**src/rtl/et_bpc_sng.sv**
```systemverilog
// et_bpc_sng -- bit-parallel stochastic number generator.
//
// Emits a 2^L-bit stochastic stream per channel. A free-running TW-bit counter
// is sliced into N W-bit fields; each channel compares the bit-reversed field
// (a van der Corput low-discrepancy sequence) against its latched binary
// operand. Low counter bits are also exported as constant 0.5 streams.
//
// Ports:
//   clk        rising-edge clock
//   rst_n      asynchronous active-low reset
//   start      begin a new stream (only accepted while idle)
//   len_log2   stream length exponent L (clamped to TW)
//   corr       per channel: 1 = reuse slice 0 (correlated), 0 = own slice
//   Bxs        per-channel binary operands
//   out_ready  consumer accepts the current bit vector
//   busy       stream in progress
//   out_valid  Xs/Xcs carry a valid stream bit
//   Xs         stochastic bits, one per channel
//   Xcs        constant 0.5-probability streams
//   done       one-cycle pulse after the final bit transfers
module et_bpc_sng #(
    parameter  int W  = 8,
    parameter  int N  = 2,
    parameter  int NC = 1,
    localparam int TW = N * W,
    localparam int LW = $clog2(TW + 1)
) (
    input  logic          clk,
    input  logic          rst_n,
    input  logic          start,
    input  logic [LW-1:0] len_log2,
    input  logic [N-1:0]  corr,
    input  logic [W-1:0]  Bxs [N],
    input  logic          out_ready,
    output logic          busy,
    output logic          out_valid,
    output logic [N-1:0]  Xs,
    output logic [NC-1:0] Xcs,
    output logic          done
);

    typedef enum logic {
        IDLE = 1'b0,
        RUN  = 1'b1
    } state_t;

    state_t          state, state_nxt;
    logic [TW-1:0]   cnt;
    logic [W-1:0]    bx_q [N];
    logic [N-1:0]    corr_q;
    logic [LW-1:0]   lq;
    logic [LW-1:0]   lq_clamp;
    logic [TW-1:0]   mask;
    logic            xfer;
    logic            last;
    logic            load;
    logic [W-1:0]    slice [N];
    logic [W-1:0]    rev   [N];

    assign lq_clamp = (len_log2 > LW'(TW)) ? LW'(TW) : len_log2;
    assign busy     = (state == RUN);
    assign out_valid = busy;
    assign xfer     = busy && out_ready;
    assign load     = (state == IDLE) && start;

    // M = 2^Lq - 1 built bitwise so Lq = TW yields all-ones without a wider shift.
    always_comb begin
        mask = '0;
        for (int unsigned k = 0; k < TW; k++) begin
            if (k < 32'(lq)) begin
                mask[k] = 1'b1;
            end
        end
    end

    assign last = ((cnt & mask) == mask);

    always_comb begin
        state_nxt = state;
        case (state)
            IDLE: if (start)        state_nxt = RUN;
            RUN:  if (xfer && last) state_nxt = IDLE;
            default:                state_nxt = IDLE;
        endcase
    end

    always_ff @(posedge clk or negedge rst_n) begin
        if (!rst_n) begin
            state <= IDLE;
        end else begin
            state <= state_nxt;
        end
    end

    always_ff @(posedge clk or negedge rst_n) begin
        if (!rst_n) begin
            cnt    <= '0;
            bx_q   <= '{default: '0};
            corr_q <= '0;
            lq     <= '0;
            done   <= 1'b0;
        end else begin
            done <= xfer && last;
            if (load) begin
                bx_q   <= Bxs;
                corr_q <= corr;
                lq     <= lq_clamp;
                cnt    <= '0;
            end else if (xfer) begin
                cnt <= cnt + TW'(1);
            end
        end
    end

    always_comb begin
        Xs = '0;
        for (int unsigned i = 0; i < N; i++) begin
            slice[i] = corr_q[i] ? cnt[0 +: W] : cnt[i*W +: W];
            for (int unsigned b = 0; b < W; b++) begin
                rev[i][b] = slice[i][W-1-b];
            end
            Xs[i] = busy && (rev[i] < bx_q[i]);
        end
    end

    assign Xcs = busy ? cnt[NC-1:0] : '0;

endmodule
```
**config.mk**
```make
export PLATFORM = asap7
export DESIGN_NAME = et_bpc_sng
export DESIGN_NICKNAME = d
export VERILOG_FILES = /design/src/rtl/et_bpc_sng.sv
export SDC_FILE = /design/constraint.sdc
export NUM_CORES = 1
export LEC_CHECK = 0
export ABC_AREA = 1
export CAP_MARGIN = 10
export CORE_ASPECT_RATIO = 1.5
export CORE_MARGIN = 1
export CORE_UTILIZATION = 30
export CORNER = BC
export DETAILED_ROUTE_END_ITERATION = 8
export DONT_BUFFER_PORTS = 1
export GPL_TIMING_DRIVEN = 0
export HOLD_SLACK_MARGIN = 8.0
export PLACE_DENSITY_LB_ADDON = 0.25
export SLEW_MARGIN = 20
export SYNTH_ARGS = -nofsm -noshare
export SYNTH_HDL_FRONTEND = slang
export SYNTH_SLANG_ARGS = --single-unit
```
**constraint.sdc**
```tcl
# times in ps, capacitances in fF
create_clock -name clk -period 300 [get_ports clk]
set_input_delay 90 -clock clk [delete_from_list [all_inputs] [get_ports clk]]
set_output_delay 90 -clock clk [all_outputs]
set_load 5 [all_outputs]
```
==> impl_metrics.env, run 1 <==
export IMPL_grt_use_total_pct=5.87
export IMPL_critPathLaunchType="flip-flop"
export IMPL_status="finished with violations"
export IMPL_grt_first_pass_wirelength_um=1350
export IMPL_slew_violations=0
export IMPL_worst_path_max_fanout=6
export IMPL_yosysWarnings=1
export IMPL_ir_worst_vdd_v=0.00469
export IMPL_synth_cells=309
export IMPL_final_setup_worst_slack_ps=-1.94
export IMPL_grt_pass1_vias=2547
export IMPL_hold_viol=0
export IMPL_dr_total_vias=2635
export IMPL_cp_end_kind="output pin"
export IMPL_area_growth_pct=15.6
export IMPL_gp_congestion=0.551
export IMPL_yosysTopAreaCell="DFFASRHQNx1"
export IMPL_clkTransAtPathRegs_ps=18
export IMPL_io_pins=33
export IMPL_drive_gt1_share_pct=17.4
export IMPL_hpwl_um=683
export IMPL_cts_root_buf="BUFx4"
export IMPL_fill_cells=668
export IMPL_drcViolationCount=0
export IMPL_syn_area_per_cell_um2=0.129
export IMPL_insertedDiodeCount=0
export IMPL_viasPerCell=5.68
export IMPL_period_needed_ps=302
export IMPL_setup_viol=1
export IMPL_hold_buffers=0
export IMPL_crit_arrival_ps=212
export IMPL_post_drt_wl_per_cell_um=1.86
export IMPL_port_buffers=0
export IMPL_core_area_um2=129
export IMPL_netlist_top_cells_count="NOR2x1, DFFASRHQNx1, INVx1, AO21x1, NAND2x1"
export IMPL_h_tree_depth=2
export IMPL_dieHeight_um=16.1
export IMPL_cap_violations=0
export IMPL_synthFlopType="DFFASRHQNx1"
export IMPL_grt_start_max_net_pins=41
export IMPL_rsz0062_at_grt="true"
export IMPL_drt_wl_total_um=863
export IMPL_yosysUniqueCellTypes=32
export IMPL_worstSkewPairLatency_ps=43
export IMPL_cts_buffer_depth=2
export IMPL_min_path_type="input pin to asynchronous set/reset pin"
export IMPL_cts_sinks=40
export IMPL_synth_area_top_cells="DFFASRHQNx1, NOR2x1, AO21x1, NAND2x1, OAI21x1"
export IMPL_cp_slowest_cell="DFFASRHQNx1"
export IMPL_ys_ff_latch=40
export IMPL_hold_ws_ps=27.1
export IMPL_worst_slew_pin_slew_ps=52.7
export IMPL_r2r_slack_ps=107
export IMPL_die_area_um2=184
export IMPL_ys_async_sr_fraction_pct=100
export IMPL_die_x_um=11.4
export IMPL_synthMostInstantiatedCell="NOR2x1"
export IMPL_fmax_ghz=3.31
export IMPL_synth_seq_area_share_pct=38.1
export IMPL_start_util_pct=31.0
export IMPL_syn_area_um2=39.8
export IMPL_skew_ps=2.15
export IMPL_fin_crit_sh_pct=101
export IMPL_p_per_area_nw_per_um2=18800
export IMPL_overflow=0
export IMPL_violations="setup timing"
export IMPL_synth_top_area_share_pct=38.1
export IMPL_final_util_pct=35.8
export IMPL_cp_data_required_time_ps=210
export IMPL_path_common_cell="BUFx6f"
export IMPL_max_stage_delay_ps=50
export IMPL_drt_initial_drc_count=12
export IMPL_nets=388
export IMPL_ant_nets=0
export IMPL_crit_chain="BUFx6f, BUFx6f, NOR2x1, AO21x1, NAND2x1, OA21x2, OAI21x1, AOI21x1"
export IMPL_slew_headroom_pct=83.5
export IMPL_leakage_nw=21.4
export IMPL_cts_tree="done"
export IMPL_core_rowCount=51
export IMPL_numCtsBuffers=5
export IMPL_first_pass_iters=4
export IMPL_path_class="flip-flop to output pin"
power breakdown:
part / total, W / internal [W] / leakage [nW] / switching, W
Sequential: 0.000284 / 0.000236 / 4.42 / 0.0000478
Combinational: 0.000452 / 0.000194 / 16.4 / 0.000259
Clock: 0.000130 / 0.0000634 / 0.620 / 0.0000668
Total: 0.000866 / 0.000493 / 21.4 / 0.000373
registers in the layout, indices dropped and copies added (netlist names):
register / count
busy: 1
bx_q: 16
cnt: 16
corr_q: 1
done: 1
lq: 5
logic make-up after synthesis:
group / Yosys count / synth area share [%]
AO/OA/AOI/OAI: 85 / 22.5
XOR/XNOR: 2 / 0.805
buffers and inverters: 58 / 8.16
flip-flops: 40 / 38.1
other: 1 / 0.110
AND/OR/NAND/NOR: 123 / 30.4
critical path: cells and delay by family, from the launching register on:
kind	cells	cell delay (ps)
compound gates	4	67
buf+inv	2	32
flops	1	50
simple gates	2	17
path summary, 6_finish.rpt:
path | startpoint | end | depth (start not counted)
setup / recovery | corr_q[1] | Xs[1] | 8
hold / removal | rst_n | lq[1] | 0
setup reg to reg | cnt[6] | cnt[10] | 7
hold reg to reg | cnt[10] | cnt[10] | 1
max in group asynchronous | rst_n | bx_q[0] | 0
min in group clk | cnt[10] | cnt[10] | 1
stage by stage:
| step | cells | TNS, ps | setup slack (ps) | total power, W | cell area, um2 |
|---|---|---|---|---|---|
| 2_1_floorplan | 348 | 0 | 43.9 | 0.000677 | 41.6 |
| 3_3_place_gp | 450 | 0 | 27.5 | 0.000717 | 44.5 |
| 3_5_place_dp | 450 | 0 | 26.6 | 0.000720 | 44.5 |
| 4_1_cts | 464 | -2.89 | -2.89 | 0.000872 | 46.0 |
| 5_1_grt | 464 | -10.7 | -10.7 | 0.000900 | 46.1 |
| 6_report | 464 | -1.94 | -1.94 | 0.000866 | 46.1 |
what timing repair did:
| action | CTS | global route |
|---|---|---|
| hold endpoints to repair | 0 | 0 |
| pin swaps | 3 | 0 |
| setup endpoints to repair | 1 | 1 |
| setup buffers | 6 | 0 |
| resized for setup | 2 | 1 |
cell usage in the layout, fill, tap and decap left out:
cell / instances
AND2x2: 8
DFFASRHQNx1: 40
AO21x1: 36
AOI21x1: 10
INVx6: 1
XOR2x2: 2
AOI22x1: 1
NAND2x2: 2
OR4x1: 1
NOR2x2: 2
OA211x2: 1
OA21x2: 11
NAND2x1: 33
OA22x2: 1
AOI211x1: 2
AND2x4: 1
BUFx3: 7
BUFx8: 1
AO22x1: 6
NAND3x2: 1
NOR2x1: 48
NOR3x1: 4
NAND3x1: 5
INVx3: 1
TIEHIx1: 40
BUFx4f: 1
BUFx4: 5
INVx2: 2
OAI21x1: 17
NOR3x2: 1
INVx1: 39
AND3x1: 16
OR5x1: 1
BUFx6f: 3
BUFx2: 12
final cells by class:
class                      instances  area, um2  area share [%]
timing repair buffer               6      0.583            1.27
tie                               40       1.75            3.80
inverter                          43       2.01            4.37
clock buffer                       8      0.831            1.80
buffer                            15       1.31            2.85
multi-input combinational        210       21.4            46.6
tap                              102       2.97            6.46
sequential                        40       15.2            32.9
metal layers:
metal	vias up	wire (um)	share of wire [%]	track usage, %
M1	1057	-	-	-
M2	1473	295	34	10.5
M3	76	491	57	14.0
M4	29	30	3.5	1.02
M5	0	45	5.2	2.66
M6	0	0	0	0
M7	-	0	0	0
(Power assumes the default switching activity.)
==> run 2, diff against run 1 <==
CORE_MARGIN = 2   (was 1)
==> run 2 against run 1 <==
The run now ends clean; sequential share of layout area down 0.10 points; utilization is 0.11 points higher; via count grew 2.4%; final cell count is 0.22% higher.
==> impl_metrics.env, run 2 (synthesis results as in run 1) <==
export IMPL_status="finished clean"
export IMPL_cts_root_buf="BUFx4"
export IMPL_port_buffers=0
export IMPL_grt_use_total_pct=4.55
export IMPL_final_util_pct=35.9
export IMPL_cts_tree="done"
export IMPL_r2r_slack_ps=106
export IMPL_fill_cells=689
export IMPL_cts_buffer_depth=2
export IMPL_top_regs="bx_q x16, cnt x16, lq x5"
export IMPL_period_needed_ps=296
export IMPL_max_stage_delay_ps=49
export IMPL_r2r_end="cnt[10]"
export IMPL_skew_ps=2.37
export IMPL_core_rowCount=51
export IMPL_grt_use_m2_pct=7.72
export IMPL_grt_first_pass_wirelength_um=1380
export IMPL_insertedDiodeCount=0
export IMPL_dr_total_vias=2697
export IMPL_min_path_type="input pin to asynchronous set/reset pin"
export IMPL_ant_nets=0
export IMPL_setup_worst_path_start="corr_q[1]"
export IMPL_top_usage_layer="M3"
export IMPL_use_m4_pct=0.931
export IMPL_numCtsBuffers=5
export IMPL_crit_arrival_ps=206
export IMPL_crit_chain="INVx2, BUFx6f, NAND2x2, AND3x1, NOR2x1, NAND2x1, NOR3x1, AOI21x1"
export IMPL_fin_area_um2=46.2
export IMPL_final_setup_worst_slack_ps=3.56
export IMPL_cp_data_required_time_ps=210
export IMPL_p_per_area_nw_per_um2=18900
export IMPL_rsz0062_at_grt="true"
export IMPL_overflow=0
export IMPL_worstSkewPairLatency_ps=42
export IMPL_r2r_start="cnt[6]"
export IMPL_hold_viol=0
export IMPL_dpl_cell_area_um2=44.5
export IMPL_leakage_nw=21.5
export IMPL_h_tree_depth=2
export IMPL_die_x_um=13.4
export IMPL_setup_viol=0
export IMPL_gp_congestion=0.569
export IMPL_die_area_um2=243
export IMPL_core_area_um2=129
export IMPL_drt_wl_total_um=897
export IMPL_post_drt_wl_per_cell_um=1.93
export IMPL_area_growth_pct=16.0
export IMPL_first_pass_iters=4
export IMPL_dieHeight_um=18.1
export IMPL_critPathLaunchType="flip-flop"
export IMPL_grt_use_m3_pct=11.2
export IMPL_cp_end_kind="output pin"
export IMPL_path_class="flip-flop to output pin"
export IMPL_drive_gt1_share_pct=18.2
export IMPL_worst_slew_pin_slew_ps=54.4
export IMPL_crit_end="Xs[1]"
export IMPL_fin_crit_sh_pct=98.8
export IMPL_fmax_ghz=3.37
export IMPL_grt_start_max_net_pins=41
export IMPL_hpwl_um=723
export IMPL_drt_initial_drc_count=39
export IMPL_hold_buffers=0
export IMPL_dp_worst_setup_slack_ps=26.2
export IMPL_cap_violations=0
export IMPL_clkTransAtPathRegs_ps=17
export IMPL_cp_slowest_cell="DFFASRHQNx1"
export IMPL_final_cell_mix="NOR2x1, DFFASRHQNx1, TIEHIx1"
export IMPL_layout_commonest_cell="NOR2x1"
export IMPL_worst_path_max_fanout=4
export IMPL_viasPerCell=5.80
export IMPL_drcViolationCount=0
export IMPL_grt_pass1_vias=2599
export IMPL_ir_worst_vdd_v=0.00390
export IMPL_cts_sinks=40
export IMPL_start_util_pct=31.0
export IMPL_reg2reg_depth=7
export IMPL_io_pins=33
export IMPL_slew_headroom_pct=83.0
export IMPL_slew_violations=0
export IMPL_nets=389
## run 2: cell types whose count changed in the layout (fill, tap and decap cells not counted), sizes merged
cell | before | now
BUF | 29 | 30
## run 2: area by class of cell
| cell class | instances | area (um2) | share of cell area, % |
|---|---|---|---|
| Buffer | 15 | 1.31 | 2.84 |
| Clock buffer | 8 | 0.831 | 1.80 |
| Inverter | 43 | 2.01 | 4.35 |
| Multi-Input combinational cell | 210 | 21.5 | 46.5 |
| Sequential cell | 40 | 15.2 | 32.8 |
| Tap cell | 102 | 2.97 | 6.44 |
| Tie cell | 40 | 1.75 | 3.79 |
| Timing Repair Buffer | 7 | 0.671 | 1.45 |
## run 2: through the flow
stage | TNS, ps | hold WS, ps | cells | total power (W)
finish | 0 | 28.2 | 465 | 0.000875
global placement | 0 | 42.7 | 450 | 0.000718
CTS | 0 | 27.4 | 464 | 0.000878
global route | -5.50 | 26.7 | 465 | 0.000908
floorplan | 0 | 40.7 | 348 | 0.000677
detailed placement | 0 | 42.6 | 450 | 0.000722
## run 2: per-layer routing
metal,vias up,routed length (um)
M5,0,37
M7,-,0
M2,1504,288
M4,30,40
M3,104,532
M1,1059,-
M6,0,0
## run 2: how the worst min path moves through the flow
stage | from | endpoint | slack [ps] | cells past startpoint
4_1_cts | rst_n | bx_q[15] | 27 | 0
3_5_place_dp | cnt[10] | cnt[10] | 43 | 1
5_1_grt | rst_n | bx_q[0] | 27 | 0
2_1_floorplan | cnt[10] | cnt[10] | 41 | 1
3_3_place_gp | cnt[10] | cnt[10] | 43 | 1
6_report | rst_n | bx_q[3] | 28 | 0
## run 2: critical path: cells and delay by family (launching register included)
kind / cells / cell delay (ps)
AOI/OAI and AO/OA: 1 / 22
buffers and inverters: 2 / 31
DFF: 1 / 49
and+or+nand+nor: 5 / 60
## run 2: where the power goes
group | leakage (nW) | internal [W] | switching, W
combinational | 16.5 | 0.000197 | 0.000267
sequential | 4.42 | 0.000236 | 0.0000463
clock | 0.620 | 0.0000634 | 0.0000656
total | 21.5 | 0.000497 | 0.000379
## run 2: repair_timing
item / CTS / global route
pin swaps: 3 / 1
setup endpoints to repair: 1 / 2
setup buffers: 6 / 1
gates resized for setup: 5 / 0
==> run 3, diff against run 2 <==
REMOVE_ABC_BUFFERS = 1   (was unset)
==> run 3 against run 2 <==
The run now ends with setup timing unresolved; via count decreased by 3.4%; critical path depth unchanged; setup slack got worse by 4.6 ps; register-to-register slack got worse by 68 ps; first-iteration DRC count increased by 62%; final area decreased by 2.4%; combinational power decreased by 8.2%; sequential share of layout area increased by 0.82 points.
==> impl_metrics.env, run 3 (synthesis results as in run 1) <==
export IMPL_dr_total_vias=2604
export IMPL_cap_violations=0
export IMPL_final_cell_mix="NOR2x1, DFFASRHQNx1, TIEHIx1"
export IMPL_h_tree_depth=2
export IMPL_slew_violations=0
export IMPL_drt_initial_drc_count=63
export IMPL_port_buffers=0
export IMPL_fin_setup_tns_ps=-1.02
export IMPL_multi_input_area_um2=21.6
export IMPL_fill_cells=630
export IMPL_ff_latch_area_um2=15.2
export IMPL_insertedDiodeCount=0
export IMPL_slew_headroom_pct=63.0
export IMPL_period_needed_ps=301
export IMPL_cts_tree="done"
export IMPL_io_pins=33
export IMPL_worst_path_max_fanout=8
export IMPL_place_inst=435
export IMPL_gp_congestion=0.547
export IMPL_dp_worst_setup_slack_ps=-10.8
export IMPL_critPathLaunchType="flip-flop"
export IMPL_grt_use_total_pct=4.41
export IMPL_hold_viol=0
export IMPL_p_per_area_nw_per_um2=19400
export IMPL_min_path_type="input pin to asynchronous set/reset pin"
export IMPL_skew_ps=2.82
export IMPL_cp_end_kind="output pin"
export IMPL_numCtsBuffers=5
export IMPL_layout_cells_non_filler=449
export IMPL_crit_arrival_ps=211
export IMPL_core_area_um2=129
export IMPL_worstSkewPairLatency_ps=43
export IMPL_path_class="flip-flop to output pin"
export IMPL_path_common_cell="BUFx6f"
export IMPL_first_pass_iters=4
export IMPL_cts_root_buf="BUFx4"
export IMPL_leakage_nw=20.4
export IMPL_top_regs="bx_q x16, cnt x16, lq x5"
export IMPL_nets=373
export IMPL_crit_buf_inv=2
export IMPL_dieHeight_um=18.1
export IMPL_final_setup_worst_slack_ps=-1.02
export IMPL_post_drt_wl_per_cell_um=1.90
export IMPL_drcViolationCount=0
export IMPL_grt_first_pass_wirelength_um=1350
export IMPL_grt_pass1_vias=2573
export IMPL_overflow=0
export IMPL_cts_sinks=40
export IMPL_cp_data_required_time_ps=210
export IMPL_critical_path_top_delay_family="compound AO/OA/AOI/OAI gates"
export IMPL_drt_wl_total_um=853
export IMPL_rsz0062_at_grt="true"
export IMPL_clkTransAtPathRegs_ps=19
export IMPL_violations="setup timing"
export IMPL_core_rowCount=51
export IMPL_max_stage_delay_ps=51
export IMPL_crit_chain="BUFx6f, BUFx6f, NOR2x2, AO21x1, NAND2x1, OA21x2, OAI21x1, AOI21x1"
export IMPL_setup_viol=1
export IMPL_fin_crit_sh_pct=100
export IMPL_ant_nets=0
export IMPL_fmax_ghz=3.32
export IMPL_status="finished with violations"
export IMPL_area_growth_pct=13.2
export IMPL_ir_worst_vdd_v=0.00361
export IMPL_cts_buffer_depth=2
export IMPL_layout_commonest_cell="NOR2x1"
export IMPL_die_x_um=13.4
export IMPL_cp_slowest_cell="DFFASRHQNx1"
export IMPL_worst_slew_pin_slew_ps=118
export IMPL_drive_gt1_share_pct=14.7
export IMPL_viasPerCell=5.80
export IMPL_start_util_pct=31.0
export IMPL_hpwl_um=674
export IMPL_die_area_um2=243
export IMPL_grt_start_max_net_pins=41
## run 3: changes by cell type in the layout (fill, tap and decap cells not counted)
cell | before | now
BUFx8 | 1 | 2
NOR2x2 | 2 | 3
BUFx2 | 12 | 0
NOR2x1 | 48 | 47
INVx3 | 1 | 2
BUFx4f | 1 | 0
BUFx3 | 8 | 3
## run 3: where the power goes
| part | switching, W | internal [W] |
|---|---|---|
| clock | 0.0000709 | 0.0000716 |
| combinational | 0.000241 | 0.000186 |
| sequential | 0.0000696 | 0.000236 |
| total | 0.000381 | 0.000493 |
## run 3: final cells by class
cell class                 instances  share of cell area [%]
inverter                          43                    4.46
clock inverter                     1                   0.162
tie                               40                    3.88
clock buffer                       7                    1.91
sequential                        40                    33.6
timing repair buffer               6                    1.55
multi-input combinational        210                    47.8
tap                              102                    6.60
## run 3: timing repair
item                                   in CTS  in global routing
setup endpoints to repair                   1                  1
setup buffers                               6                  0
pin swaps                                   2                  4
resized for setup                           4                  1
endpoints found under the hold margin       0                  0
hold buffers                                0                  0
## run 3: layer usage
layer / up-vias / track usage [%] / wire length, um / part of all wire [%]
M1: 1027 / - / - / -
M6: 0 / 0 / 0 / 0
M4: 36 / 0.768 / 31 / 3.6
M5: 0 / 2.43 / 55 / 6.4
M2: 1467 / 7.85 / 288 / 34
M3: 74 / 10.2 / 478 / 56
M7: - / 0 / 0 / 0
## run 3: path summary, 6_finish.rpt
kind                           start      end  cells after the start  slack [ps]
max in group asynchronous      rst_n   cnt[3]                      0         256
setup / recovery           corr_q[1]    Xs[1]                      8          -1
hold reg to reg              cnt[10]  cnt[10]                      1          44
min in group clk             cnt[10]  cnt[10]                      1          44
setup reg to reg                busy    lq[2]                      4          37
hold / removal                 rst_n    lq[0]                      0          27
## run 3: stage by stage
stage	total power (W)	utilization [%]	instance area (um2)	hold WS (ps)
after detailed placement	0.000708	33.6	43.3	43.9
after CTS	0.000878	35.0	45.0	26.9
final	0.000875	35.1	45.1	27.1
after global routing	0.000907	35.1	45.1	24.8
after floorplan	0.000662	-	40.3	40.8
after global placement	0.000703	33.6	43.3	44.1
